$ cat src/rtl/fetch_stage.sv
// fetch_stage: IF stage with one-outstanding instruction fetch, stall hold buffer and IF/ID register.
// Optional misaligned-target trap is enabled by defining FETCH_MISALIGN_CHK_EN.
`default_nettype none

module fetch_stage #(
  parameter logic [31:0] RESET_PC  = 32'h0000_0000,
  parameter logic [31:0] NOP_INSTR = 32'h0000_0013
) (
  input  logic        clk,
  input  logic        rst_n,
  input  logic        stallf,
  input  logic        stalld,
  input  logic        flushd,
  input  logic        pcSrce,
  input  logic [31:0] pcTargete,
  output logic        imem_req,
  output logic [31:0] imem_addr,
  input  logic        imem_rdy,
  input  logic [31:0] imem_rdata,
  output logic [31:0] instrd,
  output logic [31:0] pcd,
  output logic [31:0] pcPlus4d,
  output logic        validd,
  output logic        misalignd,
  output logic        fetch_wait
);

  localparam logic [1:0] S_REQ  = 2'd0;
  localparam logic [1:0] S_WAIT = 2'd1;
  localparam logic [1:0] S_HOLD = 2'd2;
  localparam logic [1:0] S_TRAP = 2'd3;

`ifdef FETCH_MISALIGN_CHK_EN
  localparam logic MIS_EN = 1'b1;
  logic [31:0] target;
  logic        target_mis;
  assign target     = pcTargete;
  assign target_mis = |pcTargete[1:0];
`else
  localparam logic MIS_EN = 1'b0;
  logic [31:0] target;
  logic        target_mis;
  assign target     = pcTargete & ~32'h0000_0003;
  assign target_mis = 1'b0;
`endif

  logic [1:0]  state_q, state_d;
  logic [31:0] pc_q, pc_d;
  logic        kill_q, kill_d;
  logic [31:0] hold_q, hold_d;
  logic [31:0] instr_q, instr_d;
  logic [31:0] pcd_q, pcd_d;
  logic [31:0] pcp4_q, pcp4_d;
  logic        valid_q, valid_d;
  logic        mis_q, mis_d;

  logic [31:0] pc_plus4;
  logic        in_req, in_wait, in_trap;
  logic        consume, outstanding;
  logic        have_instr, trap_mark;
  logic [31:0] instr_src;

  assign pc_plus4 = pc_q + 32'd4;
  assign in_req   = (state_q == S_REQ);
  assign in_wait  = (state_q == S_WAIT);
  assign in_trap  = (state_q == S_TRAP);
  assign consume  = imem_rdy & (in_req | (in_wait & ~kill_q));
  // A response still owed by memory after this cycle; a redirect must wait it out.
  assign outstanding = ~imem_rdy & (in_req | in_wait | (in_trap & kill_q));

  always_comb begin
    state_d    = state_q;
    pc_d       = pc_q;
    kill_d     = kill_q;
    hold_d     = hold_q;
    have_instr = 1'b0;
    trap_mark  = 1'b0;
    instr_src  = NOP_INSTR;
    if (pcSrce) begin
      pc_d   = target;
      kill_d = outstanding;
      if (target_mis) begin
        state_d = S_TRAP;
      end else begin
        state_d = outstanding ? S_WAIT : S_REQ;
      end
    end else begin
      case (state_q)
        S_REQ, S_WAIT: begin
          if (consume) begin
            if (stallf) begin
              hold_d  = imem_rdata;
              state_d = S_HOLD;
            end else begin
              have_instr = 1'b1;
              instr_src  = imem_rdata;
              pc_d       = pc_plus4;
              state_d    = S_REQ;
            end
          end else if (in_wait && kill_q && imem_rdy) begin
            kill_d  = 1'b0;
            state_d = S_REQ;
          end else begin
            state_d = S_WAIT;
          end
        end
        S_HOLD: begin
          if (!stallf && !stalld) begin
            have_instr = 1'b1;
            instr_src  = hold_q;
            pc_d       = pc_plus4;
            state_d    = S_REQ;
          end
        end
        default: begin
          trap_mark = 1'b1;
          if (kill_q && imem_rdy) begin
            kill_d = 1'b0;
          end
        end
      endcase
    end
  end

  // IF/ID: flush beats stall beats load; bubbles keep the last pc fields.
  always_comb begin
    instr_d = instr_q;
    pcd_d   = pcd_q;
    pcp4_d  = pcp4_q;
    valid_d = valid_q;
    mis_d   = mis_q;
    if (flushd) begin
      instr_d = NOP_INSTR;
      valid_d = 1'b0;
      mis_d   = 1'b0;
    end else if (!stalld) begin
      if (have_instr) begin
        instr_d = instr_src;
        pcd_d   = pc_q;
        pcp4_d  = pc_plus4;
        valid_d = 1'b1;
        mis_d   = 1'b0;
      end else if (trap_mark) begin
        instr_d = NOP_INSTR;
        pcd_d   = pc_q;
        pcp4_d  = pc_plus4;
        valid_d = 1'b1;
        mis_d   = 1'b1;
      end else begin
        instr_d = NOP_INSTR;
        valid_d = 1'b0;
        mis_d   = 1'b0;
      end
    end
  end

  always_ff @(posedge clk or negedge rst_n) begin
    if (!rst_n) begin
      state_q <= S_REQ;
      pc_q    <= RESET_PC;
      kill_q  <= 1'b0;
      hold_q  <= NOP_INSTR;
      instr_q <= NOP_INSTR;
      pcd_q   <= 32'h0;
      pcp4_q  <= 32'h0;
      valid_q <= 1'b0;
      mis_q   <= 1'b0;
    end else begin
      state_q <= state_d;
      pc_q    <= pc_d;
      kill_q  <= kill_d;
      hold_q  <= hold_d;
      instr_q <= instr_d;
      pcd_q   <= pcd_d;
      pcp4_q  <= pcp4_d;
      valid_q <= valid_d;
      mis_q   <= mis_d;
    end
  end

  assign imem_req   = rst_n & in_req;
  assign imem_addr  = pc_q;
  assign fetch_wait = in_wait;
  assign instrd     = instr_q;
  assign pcd        = pcd_q;
  assign pcPlus4d   = pcp4_q;
  assign validd     = valid_q;
  assign misalignd  = mis_q & MIS_EN;

endmodule

`default_nettype wire
$ cat config.mk
export PLATFORM = ihp-sg13g2
export DESIGN_NAME = fetch_stage
export DESIGN_NICKNAME = d
export VERILOG_FILES = /design/src/rtl/fetch_stage.sv
export SDC_FILE = /design/constraint.sdc
export NUM_CORES = 1
export LEC_CHECK = 0
export BUFFER_PORTS_ARGS = -buffer_cell sg13g2_buf_2
export CAP_MARGIN = 20
export CORE_ASPECT_RATIO = 1.75
export CORE_MARGIN = 24
export CORE_UTILIZATION = 55
export CTS_CLUSTER_SIZE = 8
export DETAILED_ROUTE_END_ITERATION = 12
export HOLD_SLACK_MARGIN = 0.15
export PLACE_DENSITY = 0.83
export SLEW_MARGIN = 0
export SYNTH_ARGS = -nofsm -noshare
export SYNTH_HDL_FRONTEND = slang
export SYNTH_SLANG_ARGS = --single-unit
export TNS_END_PERCENT = 1
$ cat constraint.sdc
create_clock -name clk -period 2.4 [get_ports clk]
set_clock_uncertainty 0.1 [all_clocks]
set_input_delay 0.12 -clock clk [delete_from_list [all_inputs] [get_ports clk]]
set_output_delay 0.12 -clock clk [all_outputs]
set_load 0.05 [all_outputs]
# After elaboration in Yosys (flattened, before gate mapping)
# Index checks and enable logic that the tools add are counted.
dict set report word_totals {
  word_cells 89
  inputBits 71
  ff_bits 164
}
dict set report classes {
  n_bitwise 13
  muxes 40
  add_sub_neg 1
  n_eq_ne 10
  n_reduce_logical 17
}
# op count
set op_table {}
lappend op_table {{$mux 32} 15}
lappend op_table {{$pmux 32 s2} 2}
lappend op_table {{$add 32x3->32 const B} 1}
lappend op_table {{$mux 1} 16}
lappend op_table {{$ne 3x3->1 const B} 5}
lappend op_table {{$reduce_and 4->1} 3}
lappend op_table {{$mux 2} 4}
lappend op_table {{$reduce_bool 3->1} 2}
lappend op_table {{$and 1x1->1} 5}
lappend op_table {{$not 1->1} 5}
lappend op_table {{$eq 2x2->1 const B} 2}
lappend op_table {{$logic_and 1x1->1} 4}
lappend op_table {{$pmux 1 s2} 2}
lappend op_table {{$pmux 2 s2} 1}
lappend op_table {{$or 1x1->1} 3}
lappend op_table {{$reduce_and 3->1} 1}
lappend op_table {{$reduce_or 3->1} 1}
lappend op_table {{$eq 2x1->1 const B} 1}
lappend op_table {{$logic_not 1->1} 2}
lappend op_table {{$logic_not 2->1} 1}
lappend op_table {{$ne 2x1->1 const B} 1}
lappend op_table {{$ne 2x2->1 const B} 1}
lappend op_table {{$reduce_and 2->1} 1}
lappend op_table {{$reduce_bool 2->1} 1}
lappend op_table {{$reduce_or 2->1} 1}

# Logic depth before layout (Yosys ltp)
# Gate-level depths: netlist (run 1).
dict set report depth {
  ltp_word 10
  depth_mapped 8
  mapped_depth_nobuf 5
}

# Worst setup path after synthesis (run 1)
# OpenSTA, ideal clock, no wires.
dict set report synth_path {
  kind {register to register}
  start {register pc_q[3], in the netlist imem_addr[3]}
  end {register pc_q[26], in the netlist imem_addr[26]}
  stages_incl_launch_ff 8
  synth_period_minus_slack_ps 1641
  arrival_ps 1421
  slack_ps 759
  setup_ps 119
  cell_sequence {dfrbpq_1 > buf_16 > nand4_1 > nor4_2 > buf_8 > nand4_1 > or4_1 > nand3_1}
}
dict set report synth_between {
  elab_chain_len 5
}
# element line
set synth_lines {}
lappend synth_lines {{from (decl)} 48} ;# logic [31:0] pc_q, pc_d;
lappend synth_lines {{from (signal assigned)} 170} ;# pc_q <= pc_d;
lappend synth_lines {{$add 32x3->32 *} 63} ;# assign pc_plus4 = pc_q + 32'd4;
lappend synth_lines {{$mux 32} 91} ;# if (stallf) begin
lappend synth_lines {{$mux 32} 90} ;# if (consume) begin
lappend synth_lines {{$pmux 32 s2 *} 88} ;# case (state_q)
lappend synth_lines {{$mux 32 *} 79} ;# if (pcSrce) begin
# Mark *: on every way between the ends. The rest lies on a longest branch, timed or not. The select of a mux whose other input is x is not followed.
# A chain may end at the register's enable or synchronous reset.

# Worst setup path in the final report (run 1)
dict set report layout_path {
  start {register pc_q[3], in the netlist imem_addr[3]}
  end {register pc_q[31], in the netlist imem_addr[31]}
}
# The elaborated chain is that of the path after synthesis.

==> metrics.md, run 1 <==
| Metric | Value |
|---|---|
| # Taps | 0 |
| Commonest non-fill, non-tap cells in the layout | buf_2 (200), dfrbpq_1 (158), buf_1 (88) |
| Count of cell types in the netlist | 37 |
| Vias in the first global route | approximately 7,000 |
| TritonCTS clock tree | done |
| Synth area leaders | dfrbpq_1 (56%), mux2_1 (7.7%), o21ai_1 (5.2%) |
| Worst VDD drop | 10,200 uV |
| I/O pin total | about 200 |
| CP Cell Sequence | nand4_1 > nor4_2 > nand2_2 > or4_1 > nand3_1 > dlygate4sd3_1 |
| Final setup vio count | 0 |
| Max Cap Viol | 0 |
| Share of layout cells above drive strength 1 | 0.238 |
| Die Width | between 150 and 200 um |
| Top cell type by total area after synthesis | dfrbpq_1 |
| ANT cells | 0 |
| Vias per cell | around 6.5 |
| CTS Buf Count | 49 |
| Worst-path maximum fanout | 8 |
| Slowest stage cell, crit path | nor4_2 |
| Layout area overhead | 31.5% |
| CTS resizes | 0 |
| Drt initial violations | roughly 460 |
| Inst Count DP | approximately 950 |
| Required time worst endpoint | roughly 2600 ps |
| Tcrit/Tclk final | 0.850 |
| Power density over the cells | between 500 and 600 nW/um^2 |
| Post-route core utilization | 0.744 |
| Largest family of logic cells by synthesized area | simple AND/OR/NAND/NOR gates |
| GP Congestion | 0.573 |
| Final worst-path setup slack | 361 ps |
| Simple-gate area share of the yosys netlist | 0.141 |
| Clock Pin Slew Worst Setup and Hold Paths | ~30 ps |
| Worst Tran Pin Value | ~480 ps |
| Relative slew slack | 0.810 |
| Initial antenna violation count | 0 |
| Failing checks | max-fanout violations |
| Crit path kind | register to register |
| RSZ-0062 raised after global routing | false |
| Crit end category | register |
| Syn Area/Cell | between 15 and 20 sq um |
| Worst hold path class | input pin to register |
| Reg2Reg Setup Slack | 360 ps |
| Total grt overflow | 0 |
| Mux cell area share after synthesis | 0.0787 |
| Largest stage delay, worst path | around 470 ps |
| Share of the synthesized area in the top cell type | 0.559 |
| Die Y | about 260 um |
| Sequential area share after synthesis | 0.559 |
| Synth warn | 1 |
| CP arrival | between 2000 and 2500 ps |
| DRC viols | 0 |
| # clock sinks | ~160 |
| Largest net degree at the start of global routing | 17 |
| Die ar. | 43,300 sq um |
| Skew-Pair Late Insertion Delay | between 300 and 400 ps |
| Status | finished with violations |
| Routed Antenna Nets | 0 |
| Hold Violations, Final | 0 |
| Min Tclk post-route | 2040 ps |
| Hold-fix buffers, CTS | 72 |
| Num rows | 54 |
| Max Root-Sink Buffers | 3 |
| Nets | about 1,100 |
| Wirelength, routed | ~36,000 um |
| Pre-CTS setup slack | between 500 and 600 ps |
| Initial Util | 0.566 |
| CTS H-tree lvls | 5 |
| Max Slew Vio Count | 0 |
| Root Buffer | buf_8 |
| Max-fanout violation count | 1 |
| Post-DP HPWL | between 20,000 and 25,000 um |
| Post-synthesis compound-gate area fraction | 0.110 |
| Postcts setup bufs | 0 |
| Synthesized flop and latch total | between 150 and 200 |
| Highest Clock Rate | ~490 MHz |
| TNS Setup | 0 ps |
| GRT Util Overall | 0.109 |
| CORE AREA | roughly 24,000 sq um |
| Wirelength per Cell | 33.2 um |
| Cells after Synth | 733 |
| DR pass1 iterations | 5 |
| CP Launch Type | register |
| I/O Buffers | 193 |
| Routed via count | slightly below 7,000 |
| Final std cells w/o fill | around 1,100 |
| Layout filler cell count | around 900 |
| Commonest non-fill, non-tap cell in the layout | buf_2 |
| LEAKAGE | approximately 570 nW |
| XOR/XNOR Fraction of Synth Area | 0.0461 |
| First-pass GRT wire length | approximately 53,000 um |
| Mapped Area | 13,900 sq um |
[cells by family after synthesis]
family | after synthesis
compound gates | 160
xor+xnor | 44
buf+inv | 94
flops | 158
mux | 60
other cells | 1
simple gates | 216
[area by class of cell]
type | instances | area [sq um] | share of cell area
Sequential cell | 158 | 7740 | 0.425
Timing Repair Buffer | 360 | 3630 | 0.199
Clock inverter | 2 | 10.9 | 0.000597
Clock buffer | 49 | 1500 | 0.0825
Multi-Input combinational cell | 480 | 5200 | 0.286
Tie cell | 7 | 50.8 | 0.00279
Inverter | 15 | 83.5 | 0.00458
[critical path, delay by kind of cell (launching register included)]
family,cells,cell delay (ps)
DFF,1,290
buffers and inverters,1,360
and+or+nand+nor,5,1170
[metal layers]
layer	up-vias	routed length [um]	part of all wire	track usage
Metal2	3353	19000	0.54	0.292
Metal5	-	24	0.00068	0
Metal3	248	15000	0.42	0.158
Metal1	3327	-	-	-
Metal4	5	1500	0.042	0.00333
[path summary, 6_finish.rpt]
check / startpoint / to / cells past startpoint
max in group asynchronous: rst_n / instrd[11] / 6
max: imem_addr[3] / imem_addr[31] / 6
max reg2reg: imem_addr[3] / imem_addr[31] / 6
min: imem_rdata[1] / hold_q[1] / 3
min reg2reg: instrd[27] / instrd[27] / 2
min in group asynchronous: rst_n / hold_q[20] / 2
[registers in the layout, indices dropped and copies added, names as in the netlist]
name and cells:
kill_q 1, hold_q 32, instrd 32, pcd 30
imem_addr 30, validd 1, pcPlus4d 30, state_q 2
[cell usage after synthesis]
master / number
dfrbpq_1: 158
o21ai_1: 80
nand2_1: 77
mux2_1: 59
buf_1: 47
a21oi_1: 42
a22oi_1: 36
nor2_1: 35
nand3_1: 29
xor2_1: 25
nor2b_1: 20
xnor2_1: 19
or4_1: 16
inv_1: 14
buf_2: 12
buf_4: 11
nand4_1: 11
and2_1: 6
buf_8: 6
and4_1: 4
and3_1: 3
nand2b_1: 3
nor3_1: 3
nor4_2: 3
or3_1: 2
a21o_1: 1
a221oi_1: 1
buf_16: 1
dlygate4sd1_1: 1
dlygate4sd2_1: 1
inv_2: 1
mux2_2: 1
nand2_2: 1
nand3b_1: 1
nor4_1: 1
or2_1: 1
tielo: 1
[power breakdown]
part	switching, W	total, W	internal [W]
combinational	0.00119	0.00180	0.000614
clock	0.000918	0.00290	0.00198
sequential	0.000247	0.00454	0.00430
[through the flow]
step / instance area, sq um / hold WS (ps) / total power (W)
final: 18200 / 186 / 0.00924
after CTS: 18200 / 165 / 0.00919
after global placement: 15500 / 171 / 0.00621
after detailed placement: 15500 / 175 / 0.00625
after global routing: 18200 / 171 / 0.00951
after floorplan: 13900 / 101 / 0.00569
Note: power is estimated with default switching activity, not from simulation.
==> run 2: changes to the inputs <==
- CORE_UTILIZATION: 55 -> 49
- PLACE_DENSITY: 0.83 -> 0.78
- clock period: 2.4 -> 1.7 ns (I/O delays scaled with it)
==> run 2 against run 1 <==
The flow still finishes with violations (max-fanout violations). Fmax grew 29%. Design area is 3.3% higher. Worst hold slack worse by 19 ps. Combinational power increased by 44%. Clock power grew 40%. Wire length down 4.0%. Largest cell class unchanged. Largest power group unchanged. Highest routed layer unchanged.
==> metrics.md, run 2 (synthesis results as in run 1) <==
| Metric | Value |
|---|---|
| RSZ-0062 raised after global routing | false |
| Final Instance Area | 18,800 sq um |
| Largest net degree at the start of global routing | 17 |
| I/O pin total | between 200 and 250 |
| Nets | 1,193 |
| Commonest non-fill, non-tap cells in the layout | buf_2 (212), dfrbpq_1 (158), buf_1 (105) |
| Hold endpoint | imem_addr[14] |
| Min Tclk post-route | 1580 ps |
| Sequential power share | 0.489 |
| # Taps | 0 |
| Worst hold path class | input pin to register |
| Max Cap Viol | 0 |
| Net Sw Power | 0.00326 W |
| Failing checks | max-fanout violations |
| Initial Util | 0.499 |
| Total grt overflow | 0 |
| GRT Util Overall | 0.0952 |
| CP Launch Type | register |
| Layout filler cell count | ~1,200 |
| CTS Buf Count | between 40 and 50 |
| Wirelength per Cell | between 30 and 40 um |
| LEAKAGE | 740 nW |
| Routed Antenna Nets | 0 |
| Worst-path maximum fanout | 7 |
| Skew-Pair Late Insertion Delay | between 300 and 400 ps |
| Root Buffer | buf_8 |
| I/O Buffers | 193 |
| Die Width | about 180 um |
| Worst VDD drop | roughly 11,000 uV |
| Routed via count | around 7,000 |
| GP Congestion | about 0.55 |
| Vias in the first global route | ~7,000 |
| Largest stage delay, worst path | 210 ps |
| Tcrit/Tclk final | 0.931 |
| Crit end category | register |
| Commonest non-fill, non-tap cell in the layout | buf_2 |
| Origin of the critical flop-to-flop path | imem_addr[11] |
| Reg2Reg Setup Slack | around 120 ps |
| RR Endpoint | imem_addr[19] |
| Num rows | just under 60 |
| Wirelength, routed | ~34,000 um |
| CORE AREA | around 28,000 sq um |
| Vias per cell | ~6.2 |
| Max Root-Sink Buffers | 3 |
| DR pass1 iterations | 5 |
| Max-fanout violation count | 1 |
| Worst Tran Pin Value | approximately 310 ps |
| Clock Pin Slew Worst Setup and Hold Paths | around 30 ps |
| Initial antenna violation count | 0 |
| Power density over the cells | 692 nW/um^2 |
| Max Slew Vio Count | 0 |
| Status | finished with violations |
| CP Cell Sequence | nand4_1 > nor4_2 > buf_1 > buf_1 > o21ai_1 > or4_1 > nand3_1 |
| Final setup vio count | 0 |
| First-pass GRT wire length | just over 50,000 um |
| DRC viols | 0 |
| Hold Path Stages | 4 |
| ANT cells | 0 |
| Crit path kind | register to register |
| TNS Setup | 0 ps |
| Die Y | 270 um |
| Worst Reg-to-Reg Cells | 7 |
| Power share of the combinational group | 0.200 |
| # clock sinks | around 160 |
| Highest Clock Rate | between 600 and 700 MHz |
| Layout area overhead | 35.9% |
| Sw frac | 0.250 |
| Hold Violations, Final | 0 |
| Post-DP HPWL | between 20,000 and 25,000 um |
| Area after DPL | around 16,000 sq um |
| Die ar. | between 40,000 and 50,000 sq um |
| CTS H-tree lvls | 5 |
| Relative slew slack | 0.875 |
| TritonCTS clock tree | done |
| Pint | between 0.009 and 0.01 W |
| Clock power frac | 0.311 |
| Post-route core utilization | 0.678 |
| Required time worst endpoint | 1850 ps |
| Share of layout cells above drive strength 1 | 0.242 |
| Drt initial violations | 486 |
| Slowest stage cell, crit path | nand4_1 |
| CP arrival | between 1500 and 2000 ps |
| Hold Path Origin | pcTargete[14] |
| Crit-path most repeated cell | buf_1 |
run 2: cell count changes in the layout (fill, tap and decap cells not counted):
cell / before / now
buf_1: 88 / 105
buf_2: 200 / 212
buf_4: 0 / 2
buf_8: 33 / 36
dlygate4sd3_1: 72 / 89
run 2: power groups by stage:
stage               Sequential, W  Combinational [W]  Clock, W
CTS                       0.00637            0.00260   0.00409
global placement          0.00637            0.00242         0
floorplan                 0.00732           0.000711         0
global route              0.00644            0.00276   0.00427
detailed placement        0.00639            0.00246         0
finish                    0.00637            0.00260   0.00405
run 2: worst max-delay path by stage:
stage	startpoint	to	slack [ps]	cells after the start
floorplan	imem_addr[3]	imem_addr[26]	60	7
global placement	state_q[0]	pcPlus4d[23]	150	9
detailed placement	state_q[0]	pcd[22]	130	7
CTS	state_q[1]	imem_addr[5]	60	7
global route	imem_addr[11]	imem_addr[17]	20	7
finish	imem_addr[11]	imem_addr[19]	120	7
run 2: layout make-up:
type / count / area (sq um) / share of cell area
repair buffers: 411 / 4240 / 0.225
inverters: 15 / 83.5 / 0.00443
clock buffers: 49 / 1500 / 0.0799
flip-flops and latches: 158 / 7740 / 0.411
tie cells: 7 / 50.8 / 0.00270
multi-input cells: 480 / 5200 / 0.276
clock inverters: 2 / 10.9 / 0.000578
run 2: critical path, delay by kind of cell (launching register included):
| family | cells | cell delay [ps] |
|---|---|---|
| flops | 1 | 190 |
| compound gates | 1 | 170 |
| simple gates | 4 | 660 |
| buf+inv | 2 | 350 |
run 2: per-layer routing:
metal   track usage  routed length [um]  vias up
Metal3        0.135               14000      235
Metal4      0.00132                1300        2
Metal1            -                   -     3429
Metal2        0.258               18800     3305
Metal5            0                  17        -
run 2: what timing repair did:
action | in CTS | in global routing
hold buffers | 88 | 1
resized for setup | 0 | 7
setup buffers | 0 | 3
hold endpoints to repair | 155 | 1
setup endpoints to repair | 0 | 18
run 2: stage by stage:
stage          power (W)  std cells  hold slack, ps  setup slack (ps)
4_1_cts           0.0131       1118             151              56.9
2_1_floorplan    0.00803        739            66.3              59.4
5_1_grt           0.0135       1122             153              19.8
3_3_place_gp     0.00879        979             143               151
3_5_place_dp     0.00885        979             144               130
6_report          0.0130       1122             167               117
==> run 3: changes to the inputs <==
- CORE_MARGIN: 24 -> 25
==> run 3 against run 2 <==
The flow still finishes with violations (max-fanout violations). Sequential power hardly changed. Non-clock buffer count shrank 6. Global-route usage is 0.29 points lower. Clock-buffer cell count unchanged. Clock power about the same. Die area rose by 1.9%. Sequential share of layout area is 0.26 points higher. Total power about the same. Worst hold slack better by 9.2 ps. Combinational power hardly changed. Via count is 3.6% lower. Flip-flop and latch count unchanged. Critical path type unchanged. Largest cell class unchanged.
==> metrics.md, run 3 (synthesis results as in run 1) <==
| Metric | Value |
|---|---|
| TNS Setup | 0 ps |
| Largest net degree at the start of global routing | 17 |
| Max Cap Viol | 0 |
| Crit end category | register |
| Root Buffer | buf_8 |
| Clock Pin Slew Worst Setup and Hold Paths | ~30 ps |
| Final setup vio count | 0 |
| Layout filler cell count | between 1,000 and 1,500 |
| GRT Util Overall | 0.0923 |
| Status | finished with violations |
| Layout area overhead | 35.1% |
| Max Root-Sink Buffers | 3 |
| ANT cells | 0 |
| Die Y | approximately 270 um |
| Share of layout cells above drive strength 1 | 0.236 |
| Num rows | 58 |
| DR pass1 iterations | 4 |
| Initial antenna violation count | 0 |
| LEAKAGE | approximately 730 nW |
| CORE AREA | around 28,000 sq um |
| Largest stage delay, worst path | around 250 ps |
| Crit path buf inv count | 3 |
| Crit-path most repeated cell | buf_1 |
| TritonCTS clock tree | done |
| Metal3 wire length | 14,000 um |
| DRC viols | 0 |
| Drt initial violations | slightly below 400 |
| Sequential cell area | between 7000 and 8000 sq um |
| CP Launch Type | register |
| Commonest non-fill, non-tap cell in the layout | buf_2 |
| Required time worst endpoint | between 1500 and 2000 ps |
| Crit path kind | register to register |
| Metal4 WL | between 900 and 1000 um |
| Hold Violations, Final | 0 |
| Vias per cell | 6.02 |
| Post-DP HPWL | about 25,000 um |
| I/O Buffers | just under 200 |
| Max Slew Vio Count | 0 |
| Die ar. | between 40,000 and 50,000 sq um |
| CP arrival | 1730 ps |
| Multi-input gate area | between 5000 and 6000 sq um |
| First-pass GRT wire length | between 50,000 and 60,000 um |
| Vias in the first global route | slightly below 7,000 |
| GP Congestion | between 0.5 and 0.6 |
| Worst-path maximum fanout | 7 |
| Relative slew slack | 0.843 |
| Nets | roughly 1,200 |
| I/O pin total | a little over 200 |
| CTS H-tree lvls | 5 |
| RSZ-0062 raised after global routing | false |
| Commonest non-fill, non-tap cells in the layout | buf_2 (200), dfrbpq_1 (156), buf_1 (116) |
| CP Cell Sequence | nand4_1 > buf_1 > nor4_2 > buf_4 > buf_1 > o21ai_1 > or4_1 > nand3_1 |
| # Taps | 0 |
| Failing checks | max-fanout violations |
| Min Tclk post-route | ~1600 ps |
| Wirelength, routed | 33,500 um |
| Max-fanout violation count | 1 |
| Wirelength per Cell | between 20 and 30 um |
| Tcrit/Tclk final | 0.936 |
| Highest Clock Rate | about 630 MHz |
| # clock sinks | between 150 and 200 |
| Postcts setup bufs | 0 |
| Die Width | ~180 um |
| Pwr Total | 0.0130 W |
| Slowest stage cell, crit path | dfrbpq_1 |
| Power density over the cells | 695 nW/um^2 |
| Routed Antenna Nets | 0 |
| DRT Metal2 WL | approximately 19,000 um |
| Skew-Pair Late Insertion Delay | between 300 and 400 ps |
| CP delay by family, top | simple AND/OR/NAND/NOR gates |
| Worst Tran Pin Value | between 300 and 400 ps |
| CTS Buf Count | 49 |
| Routed via count | 6,721 |
| Initial Util | 0.501 |
| Worst VDD drop | 11,200 uV |
| Total grt overflow | 0 |
| Worst hold path class | input pin to register |
run 3: per-layer routing:
| metal | GRT usage | part of all wire |
|---|---|---|
| Metal2 | 0.248 | 0.55 |
| Metal3 | 0.133 | 0.42 |
| Metal4 | 0.00140 | 0.029 |
| Metal5 | 0 | 0.00045 |
run 3: timing repair:
item | CTS | global route
endpoints found under the hold margin | 130 | 1
setup endpoints to repair | 0 | 3
resized for setup | 0 | 3
hold buffers | 82 | 1
run 3: final timing paths:
| path | slack [ps] | to | from | depth (start not counted) |
|---|---|---|---|---|
| max | 110 | imem_addr[19] | imem_addr[5] | 8 |
| max reg2reg | 110 | imem_addr[19] | imem_addr[5] | 8 |
| min | 180 | imem_addr[15] | pcTargete[15] | 4 |
| max in group asynchronous | 670 | pcd[3] | rst_n | 5 |
| min reg2reg | 180 | instrd[20] | instrd[20] | 2 |
| min in group asynchronous | 340 | pcd[25] | rst_n | 3 |
run 3: final cells by class:
| cell class | instances | area share |
|---|---|---|
| flip-flops and latches | 158 | 0.414 |
| clock buffers | 49 | 0.0803 |
| tie cells | 7 | 0.00271 |
| clock inverters | 2 | 0.000581 |
| multi-input cells | 480 | 0.278 |
| repair buffers | 405 | 0.220 |
| inverters | 15 | 0.00446 |
run 3: through the flow:
stage	worst slack (ps)	hold slack, ps	cells	utilization	area [sq um]
CTS	77.4	150	1115	0.676	18700
floorplan	59.4	66.3	739	-	13900
finish	109	176	1116	0.676	18700
global route	4.17	160	1116	0.676	18700
global placement	120	141	982	0.572	15800
detailed placement	99.9	146	982	0.572	15800
run 3: where the power goes:
group	internal (W)	switching (W)	total, W
combinational	0.000895	0.00168	0.00258
sequential	0.00607	0.000307	0.00637
clock	0.00279	0.00127	0.00406
total	0.00975	0.00326	0.0130
run 3: tightest hold or removal path, cell delays in order:
cell and delay, ps:
dlygate4sd3_1 360, buf_2 70, nand2_1 40, o21ai_1 40
